===== config.mk =====
export PLATFORM = asap7
export DESIGN_NAME = fml_wb_bridge
export DESIGN_NICKNAME = d
export VERILOG_FILES = /design/src/rtl/fml_wb_bridge_pkg.sv /design/src/rtl/fml_wb_linebuf.sv /design/src/rtl/fml_wb_bridge.sv
export SDC_FILE = /design/constraint.sdc
export NUM_CORES = 1
export LEC_CHECK = 0
export ABC_AREA = 1
export BUFFER_PORTS_ARGS = -buffer_cell BUFx2_ASAP7_75t_R
export CAP_MARGIN = 20
export CORE_MARGIN = 1
export CORE_UTILIZATION = 35
export CORNER = TC
export CTS_BUF_LIST = BUFx8_ASAP7_75t_R BUFx16f_ASAP7_75t_R
export CTS_CLUSTER_DIAMETER = 20
export DETAILED_ROUTE_END_ITERATION = 10
export GPL_TIMING_DRIVEN = 0
export PLACE_DENSITY = 0.63
export SKIP_LAST_GASP = 1
export SYNTH_ARGS = -nofsm -noshare
export SYNTH_HDL_FRONTEND = slang
export SYNTH_SLANG_ARGS = --single-unit
export TNS_END_PERCENT = 30

===== constraint.sdc =====
# times in ps, capacitances in fF
create_clock -name sys_clk -period 270 [get_ports sys_clk]
set_input_delay 54 -clock sys_clk [delete_from_list [all_inputs] [get_ports sys_clk]]
set_output_delay 54 -clock sys_clk [all_outputs]
set_load 2 [all_outputs]

===== src/rtl/fml_wb_bridge_pkg.sv =====
// fml_wb_bridge_pkg: shared FSM state type and FML burst geometry for the Wishbone-to-FML bridge
package fml_wb_bridge_pkg;
  typedef enum logic [2:0] {IDLE, REQ, WDATA, RDATA, ACK} state_t;
  localparam int FML_BURST_LEN = 4;
  localparam int FML_LINE_BYTES = 16;
  localparam int FML_LINE_LSB = $clog2(FML_LINE_BYTES);
endpackage


===== src/rtl/fml_wb_linebuf.sv =====
// fml_wb_linebuf: 4x32 line buffer with beat write, byte-masked word update and word read mux;
// FML_WB_BRIDGE_CACHE_EN adds a one-line tag/valid so reads of the held line can skip FML.
module fml_wb_linebuf
  import fml_wb_bridge_pkg::*;
#(
  parameter int TW = 21
) (
  input  logic          sys_clk,
  input  logic          sys_rst_n,
  input  logic          wr_en,
  input  logic [1:0]    wr_idx,
  input  logic [31:0]   wr_dat,
  input  logic          fill_done,
  input  logic          upd_en,
  input  logic [1:0]    upd_idx,
  input  logic [3:0]    upd_sel,
  input  logic [31:0]   upd_dat,
  input  logic [TW-1:0] line,
  input  logic [1:0]    rd_idx,
  output logic [31:0]   rd_dat,
  output logic          hit
);
  logic [31:0] mem [FML_BURST_LEN];
  always_ff @(posedge sys_clk)
    if (wr_en) mem[wr_idx] <= wr_dat;
    else if (upd_en && hit)
      for (int b = 0; b < 4; b++)
        if (upd_sel[b]) mem[upd_idx][8*b +: 8] <= upd_dat[8*b +: 8];
  assign rd_dat = mem[rd_idx];
`ifdef FML_WB_BRIDGE_CACHE_EN
  logic [TW-1:0] tag;
  logic          valid;
  always_ff @(posedge sys_clk or negedge sys_rst_n)
    if (!sys_rst_n) begin
      valid <= 1'b0;
      tag   <= '0;
    end else if (fill_done) begin
      valid <= 1'b1;
      tag   <= line;
    end
  assign hit = valid && tag == line;
`else
  logic unused_tag;
  assign unused_tag = ^{fill_done, line, sys_rst_n};
  assign hit = 1'b0;
`endif
endmodule


===== src/rtl/fml_wb_bridge.sv =====
// fml_wb_bridge: Wishbone classic slave turning each access into one 4-beat FML burst;
// FML_WB_BRIDGE_CACHE_EN enables a one-line read cache in the line buffer.
module fml_wb_bridge
  import fml_wb_bridge_pkg::*;
#(
  parameter int sdram_depth = 25
) (
  input  logic                   sys_clk,
  input  logic                   sys_rst_n,
  input  logic [31:0]            wb_adr_i,
  input  logic [31:0]            wb_dat_i,
  output logic [31:0]            wb_dat_o,
  input  logic [3:0]             wb_sel_i,
  input  logic                   wb_cyc_i,
  input  logic                   wb_stb_i,
  input  logic                   wb_we_i,
  output logic                   wb_ack_o,
  output logic [sdram_depth-1:0] fml_adr,
  output logic                   fml_stb,
  output logic                   fml_we,
  input  logic                   fml_eack,
  input  logic                   fml_ack,
  output logic [3:0]             fml_sel,
  output logic [31:0]            fml_do,
  input  logic [31:0]            fml_di
);
  localparam int TW = sdram_depth - FML_LINE_LSB;
  localparam logic [1:0] LAST = 2'(FML_BURST_LEN - 1);
  state_t state, state_nxt;
  logic [1:0]    cnt, word_q;
  logic [TW-1:0] line_q;
  logic [31:0]   dat_q, buf_dat;
  logic [3:0]    sel_q;
  logic          we_q, hit, cap, unused_adr;
  assign unused_adr = ^{wb_adr_i[31:sdram_depth], wb_adr_i[1:0]};
  // a read beat is captured from the first fml_ack onward, whatever fml_ack does later
  assign cap = state == RDATA && (cnt != 2'd0 || fml_ack);
  always_ff @(posedge sys_clk or negedge sys_rst_n)
    if (!sys_rst_n) begin
      state  <= IDLE;
      cnt    <= 2'd0;
      line_q <= '0;
      word_q <= 2'd0;
      dat_q  <= 32'h0;
      sel_q  <= 4'h0;
      we_q   <= 1'b0;
    end else begin
      state <= state_nxt;
      cnt   <= (state == WDATA || cap) ? cnt + 2'd1 : 2'd0;
      if (state == IDLE && wb_cyc_i && wb_stb_i) begin
        line_q <= wb_adr_i[sdram_depth-1:FML_LINE_LSB];
        word_q <= wb_adr_i[3:2];
        sel_q  <= wb_sel_i;
        we_q   <= wb_we_i;
        if (wb_we_i) dat_q <= wb_dat_i;
      end
    end
  // a cached read is resolved in REQ against the latched line, with fml_stb held low
  always_comb begin
    state_nxt = state;
    case (state)
      IDLE:    state_nxt = wb_cyc_i && wb_stb_i ? REQ : IDLE;
      REQ:     state_nxt = hit && !we_q ? ACK : fml_eack ? (we_q ? WDATA : RDATA) : REQ;
      WDATA:   state_nxt = cnt == LAST ? ACK : WDATA;
      RDATA:   state_nxt = cap && cnt == LAST ? ACK : RDATA;
      default: state_nxt = IDLE;
    endcase
  end
  always_comb begin
    fml_stb  = state == REQ && !(hit && !we_q);
    fml_sel  = state == WDATA && cnt == word_q ? sel_q : 4'b0000;
    wb_ack_o = state == ACK && wb_cyc_i;
    wb_dat_o = state == ACK && !we_q ? buf_dat : 32'h0;
  end
  assign fml_adr = {line_q, {FML_LINE_LSB{1'b0}}};
  assign fml_we  = we_q;
  assign fml_do  = dat_q;
  fml_wb_linebuf #(.TW(TW)) u_linebuf (
    .sys_clk   (sys_clk),
    .sys_rst_n (sys_rst_n),
    .wr_en     (cap),
    .wr_idx    (cnt),
    .wr_dat    (fml_di),
    .fill_done (cap && cnt == LAST),
    .upd_en    (state == ACK && we_q),
    .upd_idx   (word_q),
    .upd_sel   (sel_q),
    .upd_dat   (dat_q),
    .line      (line_q),
    .rd_idx    (word_q),
    .rd_dat    (buf_dat),
    .hit       (hit)
  );
endmodule


[Yosys cells after proc, flatten, opt, wreduce, memory -nomap -nowiden]
Memory sizes are Yosys's and may differ from the RTL's.
Cells that the tools add are included.
W data, S select, Z words.
Operators by class
  eq/ne operators: 6
  $add $sub $neg: 1
  reduce and logical (&&, ||, !) cells: 14
  mux-type cells: 11
Operators by type and width (number)
  $mux W32: 1
  $pmux W3 S4: 1
  $logic_and A1 B1 Y1: 8
  $eq A3 B2 Y1 const B: 2
  $mux W3: 2
  $mux W1: 4
  $mux W2: 2
  $mux W4: 1
  $eq A3 B1 Y1 const B: 1
  $eq A3 B3 Y1 const B: 1
  $logic_not A3 Y1: 1
  $add A2 B1 Y2 const B: 1
  $eq A2 B2 Y1: 1
  $eq A2 B2 Y1 const B: 1
  $logic_or A1 B1 Y1: 2
  $reduce_and A2 Y1: 1
  $reduce_bool A2 Y1: 1
  $logic_not A1 Y1: 1
Word-level totals
  bits in registers: 65
  RAM bits: 128
  memories kept: 1
  input port bits: 107
  word-level logic and storage cells: 40
Memory list
  u_linebuf.mem: depth 4, bits a word 32, rd ports 1, clocked after memory_dff 0, write ports 1, line fml_wb_linebuf.sv:23  | logic [31:0] mem [FML_BURST_LEN];

[Logic depth before layout (Yosys ltp)]
Gate-level depths: netlist of run 1.
  depth in word-level cells: 6
  gate-level depth with buffers: 7
  depth with buffers taken out: 5

[Modules after synthesis]
Synthesis of run 1 repeated with hierarchy kept, for this count alone.
Second synthesis, totals
  cells, all modules: 1311
  area total of the unflattened synthesis: 167.743 um^2
By module, submodules not included
  fml_wb_linebuf: sequential area each 37.325 um^2, times used 1, area each 111.391 um^2, cells an instance 913
  fml_wb_bridge: sequential area each 24.640 um^2, times used 1, area each 56.352 um^2, cells an instance 398

[Least setup slack after synthesis of run 1]
No wires, ideal clock.
  kind: register -> output
  start: reg state[1]
  end: out wb_dat_o[10]
  path buffers: 2
  cell stages (with the launch flop): 6
  path slack: -8.1 ps
  required time: 216.0 ps
  arrival: 224.1 ps
  cell sequence: DFFASRHQNx1 INVx2 OR4x1 BUFx2 BUFx3 AOI21x1
On the way
  cells in the longest elaborated chain, start to end: 3
Ends and longest elaborated chain
  from (decl): line fml_wb_bridge.sv:29  | state_t state, state_nxt;
  from (signal assigned): line fml_wb_bridge.sv:48  | state <= state_nxt;
  $eq A3 B3 Y1
  $logic_and A1 B1 Y1: line fml_wb_bridge.sv:73  | wb_dat_o = state == ACK && !we_q ? buf_dat : 32'h0;
  $mux W32: line fml_wb_bridge.sv:73
  to (decl): line fml_wb_bridge.sv:12  | output logic [31:0] wb_dat_o,
No other way between the ends.

[Worst setup path in the final report of run 1]
  start: reg word_q[0]
  end: out wb_dat_o[8]
On the way
  cells in the longest elaborated chain, start to end: 2
Ends and longest elaborated chain
  from (decl): line fml_wb_bridge.sv:30  | logic [1:0] cnt, word_q;
  from (signal assigned): line fml_wb_bridge.sv:52  | word_q <= wb_adr_i[3:2];
  $mem_v2 Z4 W32
  $mux W32: line fml_wb_bridge.sv:73
No other way between the ends.

==> flow_metrics.env, run 1 <==
export IMPL_crit_buf_inv=4
export IMPL_diodes=0
export IMPL_dp_cells=1554
export IMPL_synth_seq_area_share_pct=42.8
export IMPL_dp_hpwl_microns=2580
export IMPL_cts_made_buffers=17
export IMPL_fin_util_pct=45.8
export IMPL_ys_types=23
export IMPL_cts_path_max_buffers=2
export IMPL_timing_final_ws_setup_ps=-84.3
export IMPL_via_per_inst=6.61
export IMPL_grt_max_degree=66
export IMPL_finClkSkew_ps=6.50
export IMPL_clk_pin_slew_ps=17
export IMPL_drcViolationCount=0
export IMPL_grt_pass1_wl_microns=5690
export IMPL_rsz0062_at_grt="true"
export IMPL_synth_ff_type="DFFHQNx1"
export IMPL_wire_per_inst_microns=2.21
export IMPL_core_sq_um=405
export IMPL_synth_top_area_cell="DFFHQNx1"
export IMPL_root_buffer="BUFx8"
export IMPL_critPathKind="reg2out"
export IMPL_wl_m2_microns=1470
export IMPL_crit_path_max_incr_delay_ps=60
export IMPL_worstPathArrival_ps=300
export IMPL_clk_latency_ps=81
export IMPL_htreeDepth=4
export IMPL_wl_m3_microns=1810
export IMPL_finalNetCount=1656
export IMPL_grt_use_total_pct=9.14
export IMPL_hold_class="in2reg"
export IMPL_status="complete, but fails checks"
export IMPL_area_growth_pct=28.0
export IMPL_whs_ps=7.88
export IMPL_slew_headroom_pct=76.4
export IMPL_first_pass_iters=4
export IMPL_ir_drop_v=0.00971
export IMPL_place_congestion=0.566
export IMPL_io_pins=203
export IMPL_die_area_sq_um=499
export IMPL_final_common_cell="BUFx2"
export IMPL_timing_final_crit_period_ps=354
export IMPL_antenna_left=0
export IMPL_slew_violations=0
export IMPL_synth_seq_cells=193
export IMPL_crit_fanout=10
export IMPL_synth_area_top_cells="DFFHQNx1, DFFASRHQNx1, AO21x1"
export IMPL_cp_required_ps=216
export IMPL_cellLeakagePower_nw=148
export IMPL_setup_viol=67
export IMPL_hold_viol=0
export IMPL_die_w_microns=22.3
export IMPL_io_buffers=188
export IMPL_num_vias=11300
export IMPL_critPathCaptureType="primary output"
export IMPL_initial_core_util_pct=35.8
export IMPL_synth_avg_cell_area_sq_um=0.126
export IMPL_setup_tns_ps=-3069
export IMPL_fmax_mhz=2820
export IMPL_fin_crit_sh_pct=131
export IMPL_start_kind="flip-flop"
export IMPL_violations="setup timing"
export IMPL_synth_top_area_share_pct=25.8
export IMPL_cp_top_family="buffers and inverters"
export IMPL_routed_wl_microns=3770
export IMPL_drive_gt1_share_pct=29.1
export IMPL_synthArstFlopShare_pct=33.7
export IMPL_grt_overflow_total=0
export IMPL_fp_dieH_microns=22.3
export IMPL_fin_cells=1708
export IMPL_power_density_mw_per_mm2=27700
export IMPL_crit_chain="BUFx6f, BUFx4f, BUFx6f, AO21x1, AO21x1, AOI21x1, BUFx3"
export IMPL_syn_area_sq_um=145
export IMPL_num_rows=74
export IMPL_cap_violations=0
export IMPL_clock_sinks=193
export IMPL_max_slew_worst_pin_slew_ps=75.4
export IMPL_drtIter0Drc=185
export IMPL_cp_slowest_cell="DFFASRHQNx1"
export IMPL_grt_pass1_vias=10600
export IMPL_cts_tree="built"
export IMPL_dpl_worst_slack_ps=-37.6
export IMPL_final_cell_mix="BUFx2, AO21x1, NAND2x1"
export IMPL_netlist_instances=1151
export IMPL_routed_wl_m4_microns=341
export IMPL_ys_warnings_count=1
[final timing paths]
| kind | startpoint | to | slack (ps) | cells after the start |
|---|---|---|---|---|
| min in group asynchronous | sys_rst_n | fml_do[6] | 11 | 3 |
| max | word_q[0] | wb_dat_o[8] | -84 | 7 |
| max reg2reg | cnt[1] | u_linebuf.mem[3][9] | -8 | 6 |
| max in group asynchronous | sys_rst_n | line_q[10] | 151 | 5 |
| min reg2reg | u_linebuf.mem[3][20] | u_linebuf.mem[3][20] | 63 | 2 |
| min | wb_adr_i[12] | line_q[8] | 8 | 3 |
[flip-flops by register name, indices dropped and copies added (netlist names)]
name / cells
cnt: 2
sel_q: 4
word_q: 2
state: 3
line_q: 21
fml_we: 1
fml_do: 32
u_linebuf.mem: 128
[cells by family after synthesis]
logic type             after synthesis  synth area share [%]
AO/OA/AOI/OAI                      319                  20.6
XOR/XNOR                             2                 0.222
buffers and inverters              228                  9.31
flip-flops                         193                  42.8
other                                2                0.0605
AND/OR/NAND/NOR                    407                  26.9
[synth_stat cells, types with 2 or more instances]
library cell	number
AND3x1	8
AO21x1	252
AOI21x1	65
NOR2x1	98
BUFx2	75
INVx1	131
DFFASRHQNx1	65
BUFx6f	8
BUFx3	10
XOR2x2	2
NAND3x2	2
NAND3x1	34
OR3x1	96
NOR2x2	3
DFFHQNx1	128
INVx2	4
NAND2x1	163
OAI21x1	2
[through the flow]
step	total power, mW	cell area [sq um]
5_1_grt	5.30	185
2_1_floorplan	3.68	148
6_report	5.12	185
3_5_place_dp	4.14	166
3_3_place_gp	4.12	166
4_1_cts	5.06	182
[metal layers]
layer	global-route usage, %	vias up	share of wire [%]
M1	-	4418	-
M2	20.5	6082	39
M3	17.7	659	48
M4	3.06	133	9.0
M5	3.46	0	4.0
M6	0	0	0
M7	0	-	0
[layout make-up]
cell class                 instances  area (sq um)
clock inverter                    12          1.52
clock buffer                      18          5.48
sequential                       193          62.0
timing repair buffer             314          24.5
fill                            2050           219
tie                               69          3.02
buffer                            90          8.88
multi-input combinational        728          69.5
tap                              148          4.32
inverter                         135          6.02
timing repair inverter             1        0.0583
[power breakdown]
group	internal [mW]	leakage, nW	switching (mW)
Sequential	1.58	40.1	0.220
Clock	0.454	9.94	0.371
Combinational	1.13	97.6	1.37
[worst min-delay path, stage by stage]
cell    delay [ps]
BUFx2           15
BUFx2           17
AO21x1          20
[repair_timing]
| action | in CTS | in global routing |
|---|---|---|
| endpoints found under the setup margin | 106 | 206 |
| pin swaps | 4 | 7 |
| hold buffers | 92 | 3 |
| gates cloned | 1 | 2 |
| setup buffers | 12 | 16 |
| resized for setup | 54 | 35 |
| hold endpoints to repair | 93 | 22 |
Power figures use the tool's default switching activity.
==> inputs of run 2 (changes only) <==
--- a/config.mk
+++ b/config.mk
@@ -9,13 +9,13 @@
 export BUFFER_PORTS_ARGS = -buffer_cell BUFx2_ASAP7_75t_R
 export CAP_MARGIN = 20
 export CORE_MARGIN = 1
-export CORE_UTILIZATION = 35
+export CORE_UTILIZATION = 51
 export CORNER = TC
 export CTS_BUF_LIST = BUFx8_ASAP7_75t_R BUFx16f_ASAP7_75t_R
 export CTS_CLUSTER_DIAMETER = 20
 export DETAILED_ROUTE_END_ITERATION = 10
 export GPL_TIMING_DRIVEN = 0
-export PLACE_DENSITY = 0.63
+export PLACE_DENSITY = 0.83
 export SKIP_LAST_GASP = 1
 export SYNTH_ARGS = -nofsm -noshare
 export SYNTH_HDL_FRONTEND = slang
==> run 2 against run 1 <==
Against the previous run:
- the flow still finishes with violations (setup timing)
- sequential share of layout area increased by 0.066 points
- cell area decreased by 0.20%
- critical path depth decreased by 1
- wire length decreased by 8.7%
- setup slack improved by 4.7 ps
- via count increased by 2.0%
- count of clock-buffer cells in the layout increased by 2
- critical endpoint is now wb_dat_o[1]
==> flow_metrics.env, run 2 (synthesis gave the netlist of run 1 again) <==
export IMPL_io_buffers=188
export IMPL_ir_drop_v=0.0125
export IMPL_grt_max_degree=66
export IMPL_place_congestion=0.579
export IMPL_cap_violations=0
export IMPL_core_sq_um=281
export IMPL_fin_cells=1680
export IMPL_num_rows=62
export IMPL_critPathKind="reg2out"
export IMPL_drive_gt1_share_pct=28.7
export IMPL_first_pass_iters=4
export IMPL_final_common_cell="BUFx2"
export IMPL_diodes=0
export IMPL_status="complete, but fails checks"
export IMPL_multi_input_comb_area_sq_um=69.4
export IMPL_crit_path_max_incr_delay_ps=63
export IMPL_via_per_inst=6.86
export IMPL_fp_dieH_microns=18.8
export IMPL_grt_pass1_vias=10700
export IMPL_start_kind="flip-flop"
export IMPL_cts_path_max_buffers=2
export IMPL_root_buffer="BUFx8"
export IMPL_cts_tree="built"
export IMPL_area_growth_pct=27.8
export IMPL_worstPathArrival_ps=296
export IMPL_finClkSkew_ps=6.48
export IMPL_routed_wl_microns=3440
export IMPL_hold_viol=0
export IMPL_wire_per_inst_microns=2.05
export IMPL_clk_latency_ps=79
export IMPL_grt_overflow_total=0
export IMPL_dp_cells=1530
export IMPL_timing_final_ws_setup_ps=-79.6
export IMPL_cp_slowest_cell="DFFASRHQNx1"
export IMPL_num_vias=11500
export IMPL_largest_reg_flops=128
export IMPL_dp_hpwl_microns=2350
export IMPL_hold_class="in2reg"
export IMPL_max_slew_worst_pin_slew_ps=291
export IMPL_cellLeakagePower_nw=149
export IMPL_antenna_left=0
export IMPL_final_cell_mix="BUFx2, AO21x1, NAND2x1"
export IMPL_crit_fanout=8
export IMPL_timing_final_crit_period_ps=350
export IMPL_slew_headroom_pct=9.00
export IMPL_setup_viol=81
export IMPL_fin_crit_sh_pct=129
export IMPL_grt_use_total_pct=11.7
export IMPL_die_area_sq_um=355
export IMPL_dpl_worst_slack_ps=-32.3
export IMPL_clock_sinks=193
export IMPL_drtIter0Drc=170
export IMPL_power_density_mw_per_mm2=28000
export IMPL_grt_pass1_wl_microns=5380
export IMPL_nFillCells=1335
export IMPL_htreeDepth=4
export IMPL_cts_made_buffers=17
export IMPL_initial_core_util_pct=51.5
export IMPL_design_area_sq_um=185
export IMPL_finalNetCount=1650
export IMPL_dpl_instance_area_sq_um=165
export IMPL_crit_chain="INVx2, OR4x1, BUFx6f, BUFx12f, AOI21x1, BUFx3"
export IMPL_regMostFlops="u_linebuf.mem"
export IMPL_clk_pin_slew_ps=15
export IMPL_violations="setup timing"
export IMPL_cp_required_ps=216
export IMPL_die_w_microns=18.8
export IMPL_fmax_mhz=2860
export IMPL_slew_violations=0
export IMPL_critPathCaptureType="primary output"
export IMPL_whs_ps=2.45
export IMPL_rsz0062_at_grt="true"
export IMPL_seq_area_sq_um=62.0
export IMPL_drcViolationCount=0
export IMPL_io_pins=203
==> run 2: changes by cell type in the layout (fill, tap and decap cells not counted), moves of 2 or more <==
cell	previous run	this run
BUFx16f	17	19
BUFx2	313	297
INVx2	8	5
BUFx4f	6	3
INVx1	129	132
INVx3	5	3
BUFx3	56	70
==> run 2: metrics by stage <==
step,TNS (ps),power (mW),utilization (%)
2_1_floorplan,0,3.68,-
3_3_place_gp,-967,4.08,58.7
3_5_place_dp,-1050,4.11,58.7
4_1_cts,-3226,5.11,65.0
5_1_grt,-3981,5.33,65.8
6_report,-3038,5.18,65.8
==> run 2: final timing paths <==
check / from / endpoint / slack (ps) / cells after the start
worst max-delay path: state[0] / wb_dat_o[1] / -80 / 6
worst min-delay path: wb_dat_i[22] / fml_do[22] / 2 / 3
worst max register to register: cnt[1] / u_linebuf.mem[3][25] / -15 / 6
worst min register to register: u_linebuf.mem[3][24] / u_linebuf.mem[3][24] / 64 / 2
max in group asynchronous: sys_rst_n / line_q[19] / 170 / 1
min in group asynchronous: sys_rst_n / fml_do[0] / 32 / 1
==> run 2: critical path: cells and delay by family, from the launching register on <==
kind / cells / cell delay (ps)
flops: 1 / 63
buf+inv: 4 / 88
simple gates: 1 / 41
compound gates: 1 / 16
==> run 2: metal layers <==
layer | wire length, microns | global-route usage [%] | vias to the layer above
M7 | 0 | 0 | -
M6 | 0 | 0 | 0
M5 | 144 | 3.61 | 0
M4 | 443 | 4.86 | 154
M3 | 1690 | 23.5 | 842
M2 | 1170 | 25.4 | 6115
M1 | - | - | 4408
==> run 2: final cells by class <==
cell class              count  area share, %
clock inverters            12          0.939
well taps                 124           1.96
repair inverters            1         0.0237
inverters                 135           3.27
clock buffers              20           3.39
plain buffers              92           4.87
flip-flops and latches    193           33.5
tie cells                  69           1.63
multi-input cells         728           37.5
repair buffers            306           12.9
==> run 2: where the power goes <==
| part | leakage (nW) | internal [mW] | switching [mW] |
|---|---|---|---|
| clock network | 11.3 | 0.518 | 0.378 |
| logic | 97.9 | 1.13 | 1.35 |
| registers | 40.1 | 1.58 | 0.228 |
| total | 149 | 3.22 | 1.96 |
==> run 2: timing repair <==
action	in CTS	in global routing
setup buffers	11	13
hold buffers	85	3
cloned	7	0
setup endpoints to repair	92	205
pin swaps	1	8
resized for setup	74	27
hold endpoints to repair	85	3
==> inputs of run 3 (changes only) <==
--- a/config.mk
+++ b/config.mk
@@ -9,13 +9,14 @@
 export BUFFER_PORTS_ARGS = -buffer_cell BUFx2_ASAP7_75t_R
 export CAP_MARGIN = 20
 export CORE_MARGIN = 1
-export CORE_UTILIZATION = 51
+export CORE_UTILIZATION = 56
 export CORNER = TC
 export CTS_BUF_LIST = BUFx8_ASAP7_75t_R BUFx16f_ASAP7_75t_R
 export CTS_CLUSTER_DIAMETER = 20
 export DETAILED_ROUTE_END_ITERATION = 10
 export GPL_TIMING_DRIVEN = 0
-export PLACE_DENSITY = 0.83
+export MAX_ROUTING_LAYER = M5
+export PLACE_DENSITY = 0.86
 export SKIP_LAST_GASP = 1
 export SYNTH_ARGS = -nofsm -noshare
 export SYNTH_HDL_FRONTEND = slang
==> constraint.sdc (replaced) <==
# times in ps, capacitances in fF
create_clock -name sys_clk -period 430 [get_ports sys_clk]
set_input_delay 86 -clock sys_clk [delete_from_list [all_inputs] [get_ports sys_clk]]
set_output_delay 86 -clock sys_clk [all_outputs]
set_load 2 [all_outputs]
==> run 3 against run 2 <==
Against the previous run:
- clock skew down 1.1 ps
- power shrank 40%
- clock power shrank 41%
- global-route usage grew 4.4 points
- via count is 5.4% lower
- highest routed layer unchanged
- the run now ends clean
- non-clock buffer count fell by 115
- die area is 8.0% lower
- cell count fell by 7.3%
- core utilization increased by 1.9 points
==> flow_metrics.env, run 3 (synthesis gave the netlist of run 1 again) <==
export IMPL_num_rows=59
export IMPL_slew_violations=0
export IMPL_crit_chain="INVx1, BUFx2, AO21x1, AO21x1, AOI21x1, BUFx2"
export IMPL_crit_path_max_incr_delay_ps=70
export IMPL_final_cell_mix="BUFx2, AO21x1, NAND2x1"
export IMPL_finalNetCount=1534
export IMPL_cts_hold_buffers=0
export IMPL_dpl_instance_area_sq_um=165
export IMPL_cellLeakagePower_nw=130
export IMPL_crit_fanout=10
export IMPL_rsz0062_at_grt="false"
export IMPL_critPathCaptureType="primary output"
export IMPL_grt_max_degree=66
export IMPL_worstPathArrival_ps=334
export IMPL_cts_tree="built"
export IMPL_fp_dieH_microns=18.1
export IMPL_fin_crit_sh_pct=97.7
export IMPL_first_pass_iters=6
export IMPL_routed_wl_microns=3280
export IMPL_dp_cells=1524
export IMPL_pwr_share_comb_pct=46.3
export IMPL_seqPwrFrac_pct=36.6
export IMPL_wire_per_inst_microns=2.11
export IMPL_max_slew_worst_pin_slew_ps=288
export IMPL_place_congestion=0.639
export IMPL_root_buffer="BUFx8"
export IMPL_drcViolationCount=0
export IMPL_rrSetupSlack_ps=151
export IMPL_core_sq_um=255
export IMPL_start_kind="flip-flop"
export IMPL_hold_class="in2reg"
export IMPL_setup_tns_ps=0
export IMPL_final_common_cell="BUFx2"
export IMPL_die_area_sq_um=327
export IMPL_drtIter0Drc=262
export IMPL_clk_pin_slew_ps=17
export IMPL_grt_use_total_pct=16.1
export IMPL_die_w_microns=18.1
export IMPL_largest_reg_flops=128
export IMPL_cp_top_family="buffers and inverters"
export IMPL_cp_required_ps=344
export IMPL_design_area_sq_um=173
export IMPL_htreeDepth=4
export IMPL_hold_viol=0
export IMPL_drive_gt1_share_pct=22.6
export IMPL_cts_made_buffers=17
export IMPL_setup_viol=0
export IMPL_cap_violations=0
export IMPL_diodes=0
export IMPL_grt_overflow_total=0
export IMPL_initial_core_util_pct=56.6
export IMPL_clock_sinks=193
export IMPL_num_vias=10900
export IMPL_io_pins=203
export IMPL_regMostFlops="u_linebuf.mem"
export IMPL_grt_pass1_vias=10400
export IMPL_dp_hpwl_microns=2370
export IMPL_io_buffers=188
export IMPL_antenna_left=0
export IMPL_power_switching_mw=1.20
export IMPL_clkPwrFrac_pct=17.1
export IMPL_cp_slowest_cell="DFFASRHQNx1"
export IMPL_ir_drop_v=0.00836
export IMPL_cts_path_max_buffers=2
export IMPL_finClkSkew_ps=5.38
export IMPL_fin_cells=1558
export IMPL_power_density_mw_per_mm2=18000
export IMPL_slew_headroom_pct=9.84
export IMPL_fmax_mhz=2380
export IMPL_status="finished, final reports clean"
export IMPL_grt_pass1_wl_microns=5160
export IMPL_critPathKind="reg2out"
export IMPL_via_per_inst=6.99
export IMPL_clk_latency_ps=79
export IMPL_fin_util_pct=67.7
export IMPL_area_growth_pct=19.5
export IMPL_crit_buf_inv=3
export IMPL_timing_final_crit_period_ps=420
export IMPL_power_internal_mw=1.91
export IMPL_swShare_pct=38.6
[run 3: cell count changes in the layout (fill, tap and decap cells not counted), sizes merged]
cell,before,now
CKINVDC,3,5
BUF,418,301
INV,145,144
[run 3: timing repair]
item / in CTS / in global routing
gates resized for setup: 0 / 1
setup buffers: 2 / 0
endpoints found under the hold margin: 0 / 0
setup endpoints to repair: 30 / 1
[run 3: area by class of cell]
cell class | instances | area (sq um)
fillers | 1385 | 82.6
multi-input cells | 728 | 69.1
flip-flops and latches | 193 | 62.0
repair buffers | 190 | 13.9
plain buffers | 93 | 7.52
inverters | 135 | 5.96
clock buffers | 18 | 5.48
well taps | 118 | 3.44
tie cells | 69 | 3.02
clock inverters | 14 | 2.51
[run 3: layer usage]
metal  wire [microns]  vias up  track usage [%]
M1                  -     4176                -
M2               1110     5749             27.3
M5                153        0             4.07
M7                  0        -                -
M3               1590      823             24.9
M4                432      146             4.41
M6                  0        0                -
[run 3: worst paths after layout]
path                                   endpoint  depth (start not counted)                 start
max in group asynchronous                cnt[0]                          1             sys_rst_n
hold / removal                        line_q[9]                          2          wb_adr_i[13]
setup / recovery                    wb_dat_o[8]                          6             word_q[0]
hold reg to reg            u_linebuf.mem[3][18]                          2  u_linebuf.mem[3][18]
setup reg to reg           u_linebuf.mem[1][24]                          6                cnt[1]
min in group asynchronous             fml_do[7]                          1             sys_rst_n
[run 3: stage by stage]
stage | worst slack (ps) | power, mW | hold WS [ps]
global placement | 80.2 | 2.56 | 63.0
detailed placement | 78.8 | 2.58 | 63.3
global route | 0.672 | 3.20 | 23.5
finish | 9.77 | 3.11 | 23.8
floorplan | 120 | 2.31 | 61.1
CTS | 13.1 | 3.11 | 23.5
[run 3: power by group through the flow]
stage / combinational (mW) / sequential (mW) / clock (mW)
2_1_floorplan: 1.17 / 1.13 / 0
3_3_place_gp: 1.40 / 1.15 / 0
3_5_place_dp: 1.42 / 1.16 / 0
4_1_cts: 1.44 / 1.14 / 0.532
5_1_grt: 1.51 / 1.15 / 0.546
6_report: 1.44 / 1.14 / 0.531
